File: src/rtl/motor_cmd_sequencer.sv
// Motor command sequencer: arbitrates NAV/AVOID requests and ramps both
// motors one power level per refresh frame, dwelling at neutral on reversal.
module motor_ramp #(
  parameter int unsigned NEUTRAL_FRAMES = 4
) (
  input  logic              clk,
  input  logic              rst_n,
  input  logic              tick,
  input  logic signed [4:0] tgt,
  output logic signed [4:0] spd
);

  localparam int unsigned DW = $clog2(NEUTRAL_FRAMES + 1);
  localparam logic [DW-1:0] NF = DW'(NEUTRAL_FRAMES);

  typedef enum logic {
    HOLD,
    DRIVE
  } state_e;

  state_e            st_q, st_d;
  logic signed [4:0] s_q, s_d;
  logic [DW-1:0]     dwell_q, dwell_d;
  logic              same_sign;

  always_comb begin
    st_d      = st_q;
    s_d       = s_q;
    dwell_d   = dwell_q;
    same_sign = (tgt[4] == s_q[4]) && (tgt != 5'sd0);
    if (tick) begin
      unique case (st_q)
        HOLD: begin
          if (tgt != 5'sd0 && dwell_q >= NF) begin
            s_d  = tgt[4] ? -5'sd1 : 5'sd1;
            st_d = DRIVE;
          end else if (dwell_q < NF) begin
            dwell_d = dwell_q + 1'b1;
          end
        end
        DRIVE: begin
          if (same_sign) begin
            if (tgt > s_q) s_d = s_q + 5'sd1;
            else if (tgt < s_q) s_d = s_q - 5'sd1;
          end else begin
            // Target neutral or reversed: bleed off toward zero first
            s_d = s_q[4] ? s_q + 5'sd1 : s_q - 5'sd1;
          end
          if (s_d == 5'sd0) begin
            st_d    = HOLD;
            dwell_d = '0;
          end
        end
      endcase
    end
  end

  always_ff @(posedge clk or negedge rst_n) begin
    if (!rst_n) begin
      st_q    <= HOLD;
      s_q     <= 5'sd0;
      dwell_q <= '0;
    end else begin
      st_q    <= st_d;
      s_q     <= s_d;
      dwell_q <= dwell_d;
    end
  end

  assign spd = s_q;

endmodule

module motor_cmd_sequencer #(
  parameter int unsigned REFRESH_CYCLES = 1200000,
  parameter int unsigned NEUTRAL_FRAMES = 4,
  parameter int unsigned AVOID_HOLD     = 25,
  parameter int unsigned CMD_TIMEOUT    = 42
) (
  input  logic       CLK,
  input  logic       RST_N,
  input  logic       NAV_VALID,
  input  logic [4:0] NAV_MC1,
  input  logic [4:0] NAV_MC2,
  output logic       NAV_ACK,
  input  logic       AVOID_VALID,
  input  logic [4:0] AVOID_MC1,
  input  logic [4:0] AVOID_MC2,
  output logic       AVOID_ACK,
  output logic [4:0] MC1,
  output logic [4:0] MC2,
  output logic       FRAME,
  output logic       AVOID_ACTIVE,
  output logic       TIMEOUT
);

  localparam int unsigned CW =
    (REFRESH_CYCLES > 1) ? $clog2(REFRESH_CYCLES) : 1;
  localparam int unsigned LW = $clog2(AVOID_HOLD + 1);
  localparam int unsigned WW = $clog2(CMD_TIMEOUT + 1);
  localparam logic [CW-1:0] CNT_MAX = CW'(REFRESH_CYCLES - 1);
  localparam logic [LW-1:0] LOCK_V  = LW'(AVOID_HOLD);
  localparam logic [WW-1:0] WD_MAX  = WW'(CMD_TIMEOUT);

  function automatic logic signed [4:0] dec_cmd(input logic [4:0] c);
    logic signed [4:0] mag;
    mag = $signed({2'b00, c[4:2]}) + 5'sd1;
    dec_cmd = 5'sd0;
    unique case (1'b1)
      (c[1:0] == 2'b00): dec_cmd = mag;
      (c[1:0] == 2'b10): dec_cmd = -mag;
      default:           dec_cmd = 5'sd0;
    endcase
  endfunction

  // Negative levels: -s-1 is simply the bitwise inverse
  function automatic logic [4:0] enc_lvl(input logic signed [4:0] s);
    logic [2:0] p;
    p = s[4] ? ~s[2:0] : s[2:0] - 3'd1;
    if (s == 5'sd0) enc_lvl = 5'b00001;
    else            enc_lvl = {p, s[4], 1'b0};
  endfunction

  logic [CW-1:0]     cnt_q, cnt_d;
  logic signed [4:0] t1_q, t1_d, t2_q, t2_d;
  logic [LW-1:0]     lock_q, lock_d;
  logic [WW-1:0]     wd_q, wd_d;
  logic              to_q, to_d;
  logic              act_q, act_d;
  logic              nav_ack_q, avoid_ack_q;
  logic              tick_dly_q, frame_q;
  logic [4:0]        mc1_q, mc1_d, mc2_q, mc2_d;
  logic signed [4:0] s1, s2;
  logic              tick, acc_nav, acc_avoid;

  motor_ramp #(.NEUTRAL_FRAMES(NEUTRAL_FRAMES)) u_left (
    .clk   (CLK),
    .rst_n (RST_N),
    .tick  (tick),
    .tgt   (t1_q),
    .spd   (s1)
  );

  motor_ramp #(.NEUTRAL_FRAMES(NEUTRAL_FRAMES)) u_right (
    .clk   (CLK),
    .rst_n (RST_N),
    .tick  (tick),
    .tgt   (t2_q),
    .spd   (s2)
  );

  always_comb begin
    tick      = (cnt_q == CNT_MAX);
    acc_avoid = AVOID_VALID;
    acc_nav   = !AVOID_VALID && NAV_VALID && !act_q;
    cnt_d     = tick ? '0 : cnt_q + 1'b1;
    t1_d      = t1_q;
    t2_d      = t2_q;
    lock_d    = lock_q;
    wd_d      = wd_q;
    to_d      = to_q;
    if (tick && lock_q != '0) lock_d = lock_q - 1'b1;
    if (acc_avoid) begin
      t1_d   = dec_cmd(AVOID_MC1);
      t2_d   = dec_cmd(AVOID_MC2);
      lock_d = LOCK_V;
    end else if (acc_nav) begin
      t1_d = dec_cmd(NAV_MC1);
      t2_d = dec_cmd(NAV_MC2);
    end
    // A same-cycle accept beats the watchdog
    if (acc_avoid || acc_nav) begin
      wd_d = '0;
      to_d = 1'b0;
    end else if (tick && wd_q != WD_MAX) begin
      wd_d = wd_q + 1'b1;
      if (wd_d == WD_MAX) begin
        t1_d = 5'sd0;
        t2_d = 5'sd0;
        to_d = 1'b1;
      end
    end
    act_d = (lock_d != '0);
    mc1_d = enc_lvl(s1);
    mc2_d = enc_lvl(s2);
  end

  always_ff @(posedge CLK or negedge RST_N) begin
    if (!RST_N) begin
      cnt_q       <= '0;
      t1_q        <= 5'sd0;
      t2_q        <= 5'sd0;
      lock_q      <= '0;
      wd_q        <= '0;
      to_q        <= 1'b0;
      act_q       <= 1'b0;
      nav_ack_q   <= 1'b0;
      avoid_ack_q <= 1'b0;
      tick_dly_q  <= 1'b0;
      frame_q     <= 1'b0;
      mc1_q       <= 5'b00001;
      mc2_q       <= 5'b00001;
    end else begin
      cnt_q       <= cnt_d;
      t1_q        <= t1_d;
      t2_q        <= t2_d;
      lock_q      <= lock_d;
      wd_q        <= wd_d;
      to_q        <= to_d;
      act_q       <= act_d;
      nav_ack_q   <= acc_nav;
      avoid_ack_q <= acc_avoid;
      tick_dly_q  <= tick;
      frame_q     <= tick_dly_q;
      mc1_q       <= mc1_d;
      mc2_q       <= mc2_d;
    end
  end

  assign NAV_ACK      = nav_ack_q;
  assign AVOID_ACK    = avoid_ack_q;
  assign MC1          = mc1_q;
  assign MC2          = mc2_q;
  assign FRAME        = frame_q;
  assign AVOID_ACTIVE = act_q;
  assign TIMEOUT      = to_q;

endmodule

File: config.mk
export PLATFORM = asap7
export DESIGN_NAME = motor_cmd_sequencer
export DESIGN_NICKNAME = d
export VERILOG_FILES = /design/src/rtl/motor_cmd_sequencer.sv
export SDC_FILE = /design/constraint.sdc
export NUM_CORES = 1
export LEC_CHECK = 0
export ABC_AREA = 1
export BUFFER_PORTS_ARGS = -buffer_cell BUFx2_ASAP7_75t_R
export CAP_MARGIN = 20
export CELL_PAD_IN_SITES_DETAIL_PLACEMENT = 1
export CELL_PAD_IN_SITES_GLOBAL_PLACEMENT = 2
export CORE_MARGIN = 1
export CORE_UTILIZATION = 30
export CORNER = TC
export CTS_CLUSTER_DIAMETER = 20
export CTS_CLUSTER_SIZE = 14
export DETAILED_ROUTE_END_ITERATION = 12
export GPL_TIMING_DRIVEN = 0
export PLACE_DENSITY_LB_ADDON = 0.1
export RECOVER_POWER = 50
export REMOVE_ABC_BUFFERS = 1
export SYNTH_ARGS = -nofsm -noshare
export SYNTH_HDL_FRONTEND = slang
export SYNTH_HIERARCHICAL = 1
export SYNTH_MINIMUM_KEEP_SIZE = 0
export SYNTH_SLANG_ARGS = --single-unit
File: constraint.sdc
# times in ps, capacitances in fF
create_clock -name CLK -period 1040 [get_ports CLK]
set_input_delay 208 -clock CLK [delete_from_list [all_inputs] [get_ports CLK]]
set_output_delay 208 -clock CLK [all_outputs]
set_load 2 [all_outputs]
==> results of run 1 <==
-- cell type report --
| class | count | area share |
|---|---|---|
| clock buffer | 12 | 0.01497 |
| clock inverter | 4 | 0.003279 |
| inverter | 144 | 0.06344 |
| multi-input combinational | 483 | 0.5398 |
| sequential | 76 | 0.2817 |
| tap | 128 | 0.03650 |
| tie | 76 | 0.03251 |
| timing repair buffer | 39 | 0.02780 |
-- kinds of logic after synthesis --
| group | Yosys count |
|---|---|
| compound gates | 154 |
| simple gates | 285 |
| flops | 76 |
| xor+xnor | 44 |
| other cells | 3 |
| buf+inv | 159 |
-- worst min-delay path by stage --
stage / cells after the start / start / to
3_3_place_gp: 1 / tick_dly_q / FRAME
5_1_grt: 1 / tick_dly_q / FRAME
3_5_place_dp: 1 / tick_dly_q / FRAME
2_1_floorplan: 1 / tick_dly_q / FRAME
6_report: 1 / tick_dly_q / FRAME
4_1_cts: 1 / tick_dly_q / FRAME
-- placed cells by master (no fill, tap or decap), types with 2 or more instances in the layout --
master,n
OA211x2,5
TIEHIx1,76
NOR3x2,3
OR4x1,4
AND5x1,3
NAND2x1,68
INVx2,13
AO21x1,24
NAND2x2,23
OR3x1,20
AND3x1,21
NOR3x1,13
BUFx10,3
NAND3x1,20
INVx4,3
AND2x4,3
XOR2x2,34
AOI22x1,11
AND2x2,24
BUFx2,39
OAI21x1,40
NOR2x2,14
AO22x1,2
OA21x2,15
AO21x2,3
AOI211x1,2
BUFx4,9
AOI21x1,46
NOR2x1,67
OAI22x1,3
XNOR2x2,10
DFFASRHQNx1,76
INVx1,131
-- routing by layer --
metal | share of wire | vias to the layer above
M5 | 0.011 | 0
M1 | - | 2419
M2 | 0.44 | 3455
M3 | 0.51 | 129
M4 | 0.035 | 25
M7 | 0 | -
M6 | 0 | 0
-- flip-flops by register name, indices dropped and copies added (netlist names), 5 cells and up --
name,cells
MC1,5
MC2,5
cnt_q,21
lock_q,5
t1_q,5
t2_q,5
u_left/spd,5
u_right/spd,5
wd_q,6
-- per-stage QoR --
stage	cell area [um^2]	power [mW]	hold slack, ps	cells	util
after floorplan	93.88	0.09505	46.63	779	-
after global placement	100.4	0.1032	47.37	945	0.3320
after detailed placement	100.8	0.1043	47.30	946	0.3335
after CTS	102.7	0.1662	46.09	962	0.3397
after global routing	102.3	0.1711	47.71	962	0.3383
final	102.3	0.1634	45.68	962	0.3383
-- power by group --
group	leakage, nW	internal, mW	switching (mW)	total (mW)
Combinational	62.3	0.0167	0.0311	0.0479
Clock	2.38	0.0293	0.0326	0.0619
Sequential	11.5	0.0530	0.000582	0.0536
Total	76.2	0.0990	0.0643	0.163
==> reports/results.txt, run 1 <==
Slew Limit Fails: 0
crit path max fanout: 15
Crit path required time: 1084 ps
wl on M2: 832 um
First DRT Iteration DRCs: 114
f_max: 2447 MHz
fin nets: 853
Crit. path cell count: 8
core area: 302.3 um^2
Post-CTS Setup Bufs: 0
CTS tree: done
Peak VDD IR: 0.4177 mV
Hold Vio Cnt, Final: 0
crit-path cells: BUFx2 > INVx1 > AND3x1 > INVx1 > NOR2x1 > INVx1 > OA211x2 > AOI21x1
vias in the first global route: 6063
Num Clock Sinks: 76
relative slew slack: 0.3651
largest family of logic cells by synthesized area: simple AND/OR/NAND/NOR gates
grt ovf: 0
GP Congestion: 0.5410
unrepaired setup endpoints after global routing: no
HPWL Detailed: 1544 um
M3 usage: 0.1298
Num CTS Buffers: 9
io pins: 39
DRT Pass-1 Iters: 2
width of the die: 19.53 um
status: finished clean
most used cell, CP: INVx1
Netlist Area Pre-Place: 92.19 um^2
final antenna diode count: 0
critical path launch point: AVOID_VALID
most frequent cell after synthesis: INVx1
most common flop cell mapped by yosys: DFFASRHQNx1
critical path's largest stage delay: 66 ps
synth-to-layout area growth: 10.93%
M2 usage: 0.1472
Initial Utilization: 0.3049
biggest area consumer among synthesized cells: DFFASRHQNx1
H-tree depth: 3
fill count: 1777
Setup crit start kind: primary input
r2r endpoint: u_right/spd[2]
final setup vio count: 0
multi-input logic area: 55.20 um^2
setup TNS: 0 ps
Post-CTS Resized: 0
clk slew on worst S/H paths: 26 ps
FF-to-FF setup slack: 636 ps
Reg2Reg Launch Point: cnt_q[0]
#FFs+latches synth: 76
clock tree buffer depth: 2
CP Capture Point: t2_q[0]
post-detailed-routing wire length: 1878 um
global-route wire length before repair: 3083 um
die area: 381.4 um^2
cts hold-fix bufs: 0
Hold/Removal Path Class: flip-flop to flip-flop
Worst R2R Path Depth: 9
GRT Total Usage: 0.06200
Worst Tran Pin Value: 203.2 ps
DRC violations left: 0
FP Rows: 64
sequential standard cell area: 28.81 um^2
DR WL/cell: 1.952 um
post-synthesis simple-gate area fraction: 0.3309
max-cap violations: 0
Port Buffer Count: 38
post-synthesis sequential area ratio: 0.3125
Place WS: 557.8 ps
Die Ht: 19.53 um
M4 Wirelength: 66 um
Tcrit/Tclk final: 0.3930
compound-cell area share of the yosys netlist: 0.1920
M3 wire len: 958 um
Data arrival, critical path: 453 ps
synth warn: 34
share of the synthesized area in the top cell type: 0.3125
post-synthesis adder-cell area fraction: 0
CP delay by family, top: buffers and inverters
Syn Area/Cell: 0.1279 um^2
clk_skew: 5.060 ps
Commonest cells post-synth: INVx1 (131), DFFASRHQNx1 (76), NAND2x1 (68)
GR peak layer: M2
crit path kind: primary input to flip-flop
Crit. End Element: flip-flop
ANT nets after route: 0
Synth area leaders: DFFASRHQNx1 (31%), NAND2x1 (6.5%), NOR2x1 (6.3%)
clock insertion delay at the later pin of the skew report: 65 ps
crit path buf inv count: 4
min Tclk post-route: 408.7 ps
Leak: 76.16 nW
XOR/XNOR Fraction of Synth Area: 0.07655
vias: 6028
share of post-route cells with drive strength above 1: 0.2446
setup ws final: 631.3 ps
Post-Syn Instances: 721
power per cell area: 1598 nW/um^2
Synth cell types: 38
asr flop ratio synth: 1.000
crit path max-delay cell type: INVx1
pin count of the biggest net entering global routing: 42
routed vias/inst: 6.266
Root Driver: BUFx4
M4 track demand over resource: 0.01415
(Power assumes the default switching activity.)
==> run 2: changes to the inputs <==
Clock period 1040 ps to 360 ps, I/O delays scaled along.
==> reports/results.txt, run 2 (synthesis results as in run 1) <==
Crit. End Element: flip-flop (unchanged)
most used cell, CP: AOI21x1 (was INVx1)
routed vias/inst: 6.161 (was 6.266)
Crit. path cell count: 12 (was 8)
min Tclk post-route: 355.4 ps
Setup crit start kind: flip-flop (was primary input)
Peak VDD IR: 1.257 mV (was 0.4177 mV)
multi-input logic area: 55.74 um^2 (was 55.20 um^2)
Worst R2R Path Depth: 12 (was 9)
max-cap violations: 0 (unchanged)
Root Driver: BUFx4 (unchanged)
register name with the most flops: cnt_q (unchanged)
crit-path cells: INVx2 > XOR2x2 > NAND2x2 > NOR2x2 > OAI21x1 > BUFx6f > AOI21x1 > AOI21x1 > NOR3x1 > AOI21x1 > OAI21x1 > NAND2x2 (was BUFx2 > INVx1 > AND3x1 > INVx1 > NOR2x1 > INVx1 > OA211x2 > AOI21x1)
Tcrit/Tclk final: 0.9872
f_max: 2814 MHz
share of post-route cells with drive strength above 1: 0.3285 (was 0.2446)
CTS tree: done (unchanged)
Slew Limit Fails: 0 (unchanged)
core area: 302.3 um^2 (unchanged)
Num CTS Buffers: 9 (unchanged)
power per cell area: 4536 nW/um^2 (was 1598 nW/um^2)
internal power: 0.3015 mW (was 0.09904 mW)
crit path kind: flip-flop to flip-flop (was primary input to flip-flop)
sequential standard cell area: 28.81 um^2 (unchanged)
crit path buf inv count: 2 (was 4)
Data arrival, critical path: 402 ps (was 453 ps)
vias: 6321 (was 6028)
Switching Share: 0.3902 (was 0.3934)
Crit path required time: 407 ps (was 1084 ps)
critical path's largest stage delay: 74 ps (was 66 ps)
most frequent cells in the layout: INVx1 (111), DFFASRHQNx1 (76), TIEHIx1 (76) (was INVx1 (131), DFFASRHQNx1 (76), TIEHIx1 (76))
clock tree buffer depth: 2 (unchanged)
CP delay by family, top: compound AO/OA/AOI/OAI gates (was buffers and inverters)
global-route wire length before repair: 3188 um (was 3083 um)
Port Buffer Count: 38 (unchanged)
cts hold-fix bufs: 0 (unchanged)
Worst Tran Pin Value: 207.4 ps (was 203.2 ps)
Initial Utilization: 0.3049 (unchanged)
DR WL/cell: 1.931 um (was 1.952 um)
ANT nets after route: 0 (unchanged)
io pins: 39 (unchanged)
grt ovf: 0 (unchanged)
FP Rows: 64 (unchanged)
GP Congestion: 0.5410 (unchanged)
Combinational Power Share: 0.323 (was 0.293)
crit path max-delay cell type: DFFASRHQNx1 (was INVx1)
fill count: 1837 (was 1777)
vias in the first global route: 6278 (was 6063)
Sequential Power Share: 0.314 (was 0.328)
status: finished clean (unchanged)
unrepaired setup endpoints after global routing: yes (was no)
Num Clock Sinks: 76 (unchanged)
Leak: 89.65 nW (was 76.16 nW)
First DRT Iteration DRCs: 107 (was 114)
Largest regs: cnt_q x21, wd_q x6 (unchanged)
final antenna diode count: 0 (unchanged)
max reg flops: 21 (unchanged)
H-tree depth: 3 (unchanged)
DRT Pass-1 Iters: 2 (unchanged)
pin count of the biggest net entering global routing: 42 (unchanged)
clk slew on worst S/H paths: 27 ps (was 26 ps)
Die Ht: 19.53 um (unchanged)
crit path max fanout: 5 (was 15)
Hold/Removal Path Class: primary input to flip-flop (was flip-flop to flip-flop)
Switch Pwr: 0.1930 mW (was 0.06427 mW)
final setup vio count: 0 (unchanged)
fin nets: 917 (was 853)
GRT Total Usage: 0.06427 (was 0.06200)
Final Power: 0.4946 mW (was 0.1634 mW)
Hold Vio Cnt, Final: 0 (unchanged)
Final Util: 0.3607 (was 0.3383)
post-detailed-routing wire length: 1981 um (was 1878 um)
synth-to-layout area growth: 18.28% (was 10.93%)
most common cell after layout, fill and taps aside: INVx1 (unchanged)
DRC violations left: 0 (unchanged)
hold depth: 1 (unchanged)
width of the die: 19.53 um (unchanged)
clock insertion delay at the later pin of the skew report: 65 ps (about the same)
Clock power frac: 0.363 (was 0.379)
HPWL Detailed: 1544 um (unchanged)
relative slew slack: 0.3518 (was 0.3651)
hold_ws: 16.36 ps (was 45.68 ps)
die area: 381.4 um^2 (unchanged)
clk_skew: 5.084 ps (was 5.060 ps)
-- run 2: changes by cell type in the layout (fill, tap and decap cells not counted), moves of 4 or more --
cell / change
BUFx3: +59
INVx1: -20
INVx2: +16
BUFx6f: +5
INVx3: +4
NOR2x1: -4
NOR2x2: +4
-- run 2: power groups by stage --
stage	Combinational [mW]	Clock (mW)	Sequential, mW
after floorplan	0.115	0	0.159
after global placement	0.138	0	0.160
after detailed placement	0.141	0	0.160
after CTS	0.147	0.184	0.155
after global routing	0.169	0.192	0.155
final	0.160	0.179	0.155
-- run 2: worst register-to-register path: cells and delay by family, from the launching register on --
kind	cells	stage delay, ps
XOR/XNOR	1	32
AND/OR/NAND/NOR	4	74
buffers and inverters	2	47
AO/OA/AOI/OAI	5	110
flip-flops	1	74
-- run 2: path summary, 6_finish.rpt --
path                        startpoint            endpoint  slack [ps]
min in group asynchronous        RST_N             wd_q[3]          30
min reg2reg                 tick_dly_q               FRAME          46
max                            t2_q[3]  u_right/dwell_q[0]           5
min                        AVOID_VALID           AVOID_ACK          16
max reg2reg                    t2_q[3]  u_right/dwell_q[0]           5
max in group asynchronous        RST_N              MC1[0]         115
-- run 2: metrics by stage --
step / setup TNS, ps / worst slack (ps) / cells / cell area [um^2]
floorplan: -18.42 / -3.073 / 779 / 93.88
global placement: -565.2 / -40.75 / 945 / 100.4
detailed placement: -597.5 / -40.05 / 946 / 100.8
CTS: 0 / 0.3344 / 995 / 106.1
global route: -26.93 / -8.412 / 1026 / 109.0
finish: 0 / 4.620 / 1026 / 109.0
-- run 2: final cells by class --
class	count	share of cell area
Clock buffer	12	0.01404
Clock inverter	4	0.003075
Inverter	144	0.06271
Multi-Input combinational cell	483	0.5112
Sequential cell	76	0.2642
Tap cell	128	0.03423
Tie cell	76	0.03049
Timing Repair Buffer	103	0.08009
-- run 2: repair_timing --
action	4_1_cts	5_1_grt
setup buffers	33	31
setup endpoints to repair	16	16
pin swaps	8	33
gates resized for setup	11	20
-- run 2: routing by layer --
metal | up-vias | wire length (um) | track usage
M1 | 2546 | - | -
M6 | 0 | 0 | 0
M5 | 0 | 20 | 0.008502
M3 | 140 | 1022 | 0.1352
M4 | 25 | 69 | 0.01415
M2 | 3610 | 869 | 0.1526
M7 | - | 0 | 0
==> run 3: changes to the inputs <==
Settings changed: ABC_AREA 1 to unset.
==> reports/results.txt, run 3 <==
Peak VDD IR: 1.406 mV (was 1.257 mV)
relative slew slack: 0.5737 (was 0.3518)
crit path max-delay cell type: DFFASRHQNx1 (unchanged)
Setup crit start kind: flip-flop (unchanged)
#FFs+latches synth: 76 (unchanged)
Worst R2R Path Depth: 6 (was 12)
Data arrival, critical path: 412 ps (was 402 ps)
f_max: 2842 MHz (was 2814 MHz)
Worst Tran Pin Value: 136.4 ps (was 207.4 ps)
share of post-route cells with drive strength above 1: 0.2859 (was 0.3285)
synth-to-layout area growth: 14.89% (was 18.28%)
Leak: 69.89 nW (was 89.65 nW)
power per cell area: 4855 nW/um^2 (was 4536 nW/um^2)
First DRT Iteration DRCs: 98 (was 107)
cts hold-fix bufs: 0 (unchanged)
crit path kind: flip-flop to flip-flop (unchanged)
max reg flops: 21 (unchanged)
fill count: 1434 (was 1837)
H-tree depth: 3 (unchanged)
synth warn: 34 (unchanged)
Synth area leaders: DFFASRHQNx1 (38%), AO21x1 (4.6%), INVx1 (4.3%) (was DFFASRHQNx1 (31%), NAND2x1 (6.5%), NOR2x1 (6.3%))
register name with the most flops: cnt_q (unchanged)
Port Buffer Count: 38 (unchanged)
Hold Vio Cnt, Final: 0 (unchanged)
max-cap violations: 0 (unchanged)
width of the die: 17.91 um (was 19.53 um)
ANT nets after route: 0 (unchanged)
Crit. End Element: flip-flop (unchanged)
routed vias/inst: 6.753 (was 6.161)
status: finished clean (unchanged)
min Tclk post-route: 351.9 ps (was 355.4 ps)
Post-Syn Instances: 556 (was 721)
io pins: 39 (unchanged)
post-synthesis sequential area ratio: 0.3796 (was 0.3125)
GP Congestion: 0.5385 (was 0.5410)
Final Util: 0.3508 (was 0.3607)
DR WL/cell: 2.071 um (was 1.931 um)
global-route wire length before repair: 2619 um (was 3188 um)
crit path max fanout: 8 (was 5)
die area: 320.6 um^2 (was 381.4 um^2)
Die Ht: 17.91 um (was 19.53 um)
most frequent cells in the layout: DFFASRHQNx1 (76), TIEHIx1 (76), INVx1 (70) (was INVx1 (111), DFFASRHQNx1 (76), TIEHIx1 (76))
sequential standard cell area: 28.81 um^2 (unchanged)
post-detailed-routing wire length: 1653 um (was 1981 um)
most frequent cell after synthesis: DFFASRHQNx1 (was INVx1)
Num Clock Sinks: 76 (unchanged)
clock insertion delay at the later pin of the skew report: 65 ps (about the same)
Final Power: 0.4233 mW (was 0.4946 mW)
Hold/Removal Path Class: primary input to async pin (was primary input to flip-flop)
DRC violations left: 0 (unchanged)
M3 wire len: 832 um (was 1022 um)
clk_skew: 5.008 ps (was 5.084 ps)
Netlist Area Pre-Place: 75.90 um^2 (was 92.19 um^2)
unrepaired setup endpoints after global routing: yes (unchanged)
critical path's largest stage delay: 95 ps (was 74 ps)
core area: 248.6 um^2 (was 302.3 um^2)
biggest area consumer among synthesized cells: DFFASRHQNx1 (unchanged)
GRT Total Usage: 0.06347 (was 0.06427)
share of the synthesized area in the top cell type: 0.3796 (was 0.3125)
final antenna diode count: 0 (unchanged)
Synth cell types: 45 (was 38)
grt ovf: 0 (unchanged)
asr flop ratio synth: 1.000 (unchanged)
vias in the first global route: 5133 (was 6278)
final setup vio count: 0 (unchanged)
multi-input logic area: 41.33 um^2 (was 55.74 um^2)
wl on M2: 719 um (was 869 um)
Slew Limit Fails: 0 (unchanged)
crit-path cells: NAND2x1 > XNOR2x2 > AND2x2 > OA33x2 > OR4x1 > AO221x1 (was INVx2 > XOR2x2 > NAND2x2 > NOR2x2 > OAI21x1 > BUFx6f > AOI21x1 > AOI21x1 > NOR3x1 > AOI21x1 > OAI21x1 > NAND2x2)
most common flop cell mapped by yosys: DFFASRHQNx1 (unchanged)
fin nets: 702 (was 917)
Commonest cells post-synth: DFFASRHQNx1 (76), INVx1 (74), AO21x1 (40) (was INVx1 (131), DFFASRHQNx1 (76), NAND2x1 (68))
Tcrit/Tclk final: 0.9775 (was 0.9872)
clk slew on worst S/H paths: 24 ps (was 27 ps)
Initial Utilization: 0.3053 (was 0.3049)
Num CTS Buffers: 9 (unchanged)
Largest regs: cnt_q x21, wd_q x6 (unchanged)
Root Driver: BUFx4 (unchanged)
pin count of the biggest net entering global routing: 29 (was 42)
M4 Wirelength: 57 um (was 69 um)
CTS tree: done (unchanged)
HPWL Detailed: 1219 um (was 1544 um)
DRT Pass-1 Iters: 2 (unchanged)
FP Rows: 58 (was 64)
vias: 5389 (was 6321)
Syn Area/Cell: 0.1365 um^2 (was 0.1279 um^2)
Crit path required time: 420 ps (was 407 ps)
clock tree buffer depth: 2 (unchanged)
[run 3: cell types whose count changed in the layout (fill, tap and decap cells not counted), moves of 18 or more]
cell / previous run / this run
AOI21x1: 46 / 8
XOR2x2: 34 / 10
NOR2x1: 63 / 30
NOR2x2: 18 / 0
BUFx3: 59 / 18
NAND2x2: 25 / 0
INVx1: 111 / 70
INVx2: 29 / 6
NAND2x1: 66 / 29
[run 3: final cells by class]
class | count | share of cell area
clock inverter | 2 | 0.001839
tap | 116 | 0.03879
clock buffer | 13 | 0.01956
multi-input combinational | 377 | 0.4740
timing repair buffer | 62 | 0.05818
inverter | 76 | 0.03912
tie | 76 | 0.03812
sequential | 76 | 0.3304
[run 3: kinds of logic after synthesis]
kind of cell | after synthesis | share of synthesized area
buffers and inverters | 100 | 0.07453
adders and majority gates | 2 | 0.003458
DFF | 76 | 0.3796
and+or+nand+nor | 208 | 0.2587
other | 3 | 0.001729
AOI/OAI and AO/OA | 132 | 0.2061
xor gates and xnor gates | 35 | 0.07587
[run 3: per-stage QoR]
stage                     cells  instance area (um^2)  worst slack [ps]  setup TNS [ps]  hold WS, ps
after floorplan             605                 76.79             2.479               0        45.33
after global placement      759                 82.95            -62.08          -510.9        47.23
after detailed placement    761                 83.60            -66.08          -567.6        47.26
after CTS                   787                 86.63             1.249               0        9.747
after global routing        798                 87.20            -1.260          -2.177        16.07
final                       798                 87.20             8.098               0        19.41
[run 3: repair_timing]
action | 4_1_cts | 5_1_grt
setup buffers | 11 | 11
gates resized for setup | 6 | 0
setup endpoints to repair | 24 | 11
pin swaps | 1 | 0
[run 3: worst paths after layout]
kind / startpoint / endpoint / slack (ps)
worst max-delay path: u_right/spd[0] / u_right/dwell_q[0] / 8
worst min-delay path: RST_N / MC2[4] / 19
worst max register to register: u_right/spd[0] / u_right/dwell_q[0] / 8
worst min register to register: tick_dly_q / FRAME / 46
max in group asynchronous: RST_N / cnt_q[19] / 138
min in group CLK: AVOID_VALID / AVOID_ACK / 20
[run 3: routing by layer]
layer | track usage | up-vias | share of wire
M1 | - | 2070 | -
M2 | 0.1501 | 3155 | 0.43
M3 | 0.1285 | 129 | 0.50
M4 | 0.01096 | 35 | 0.034
M5 | 0.01988 | 0 | 0.026
M6 | 0 | 0 | 0
M7 | 0 | - | 0
[run 3: critical path: cells and delay by family (launching register included)]
kind | cells | cell delay [ps]
simple gates | 3 | 126
flops | 1 | 95
compound gates | 2 | 78
xor+xnor | 1 | 46
[run 3: power by group]
| part | internal [mW] | total, mW | switching, mW |
|---|---|---|---|
| registers | 0.153 | 0.155 | 0.00108 |
| clock network | 0.0914 | 0.183 | 0.0915 |
| logic | 0.0345 | 0.0859 | 0.0513 |
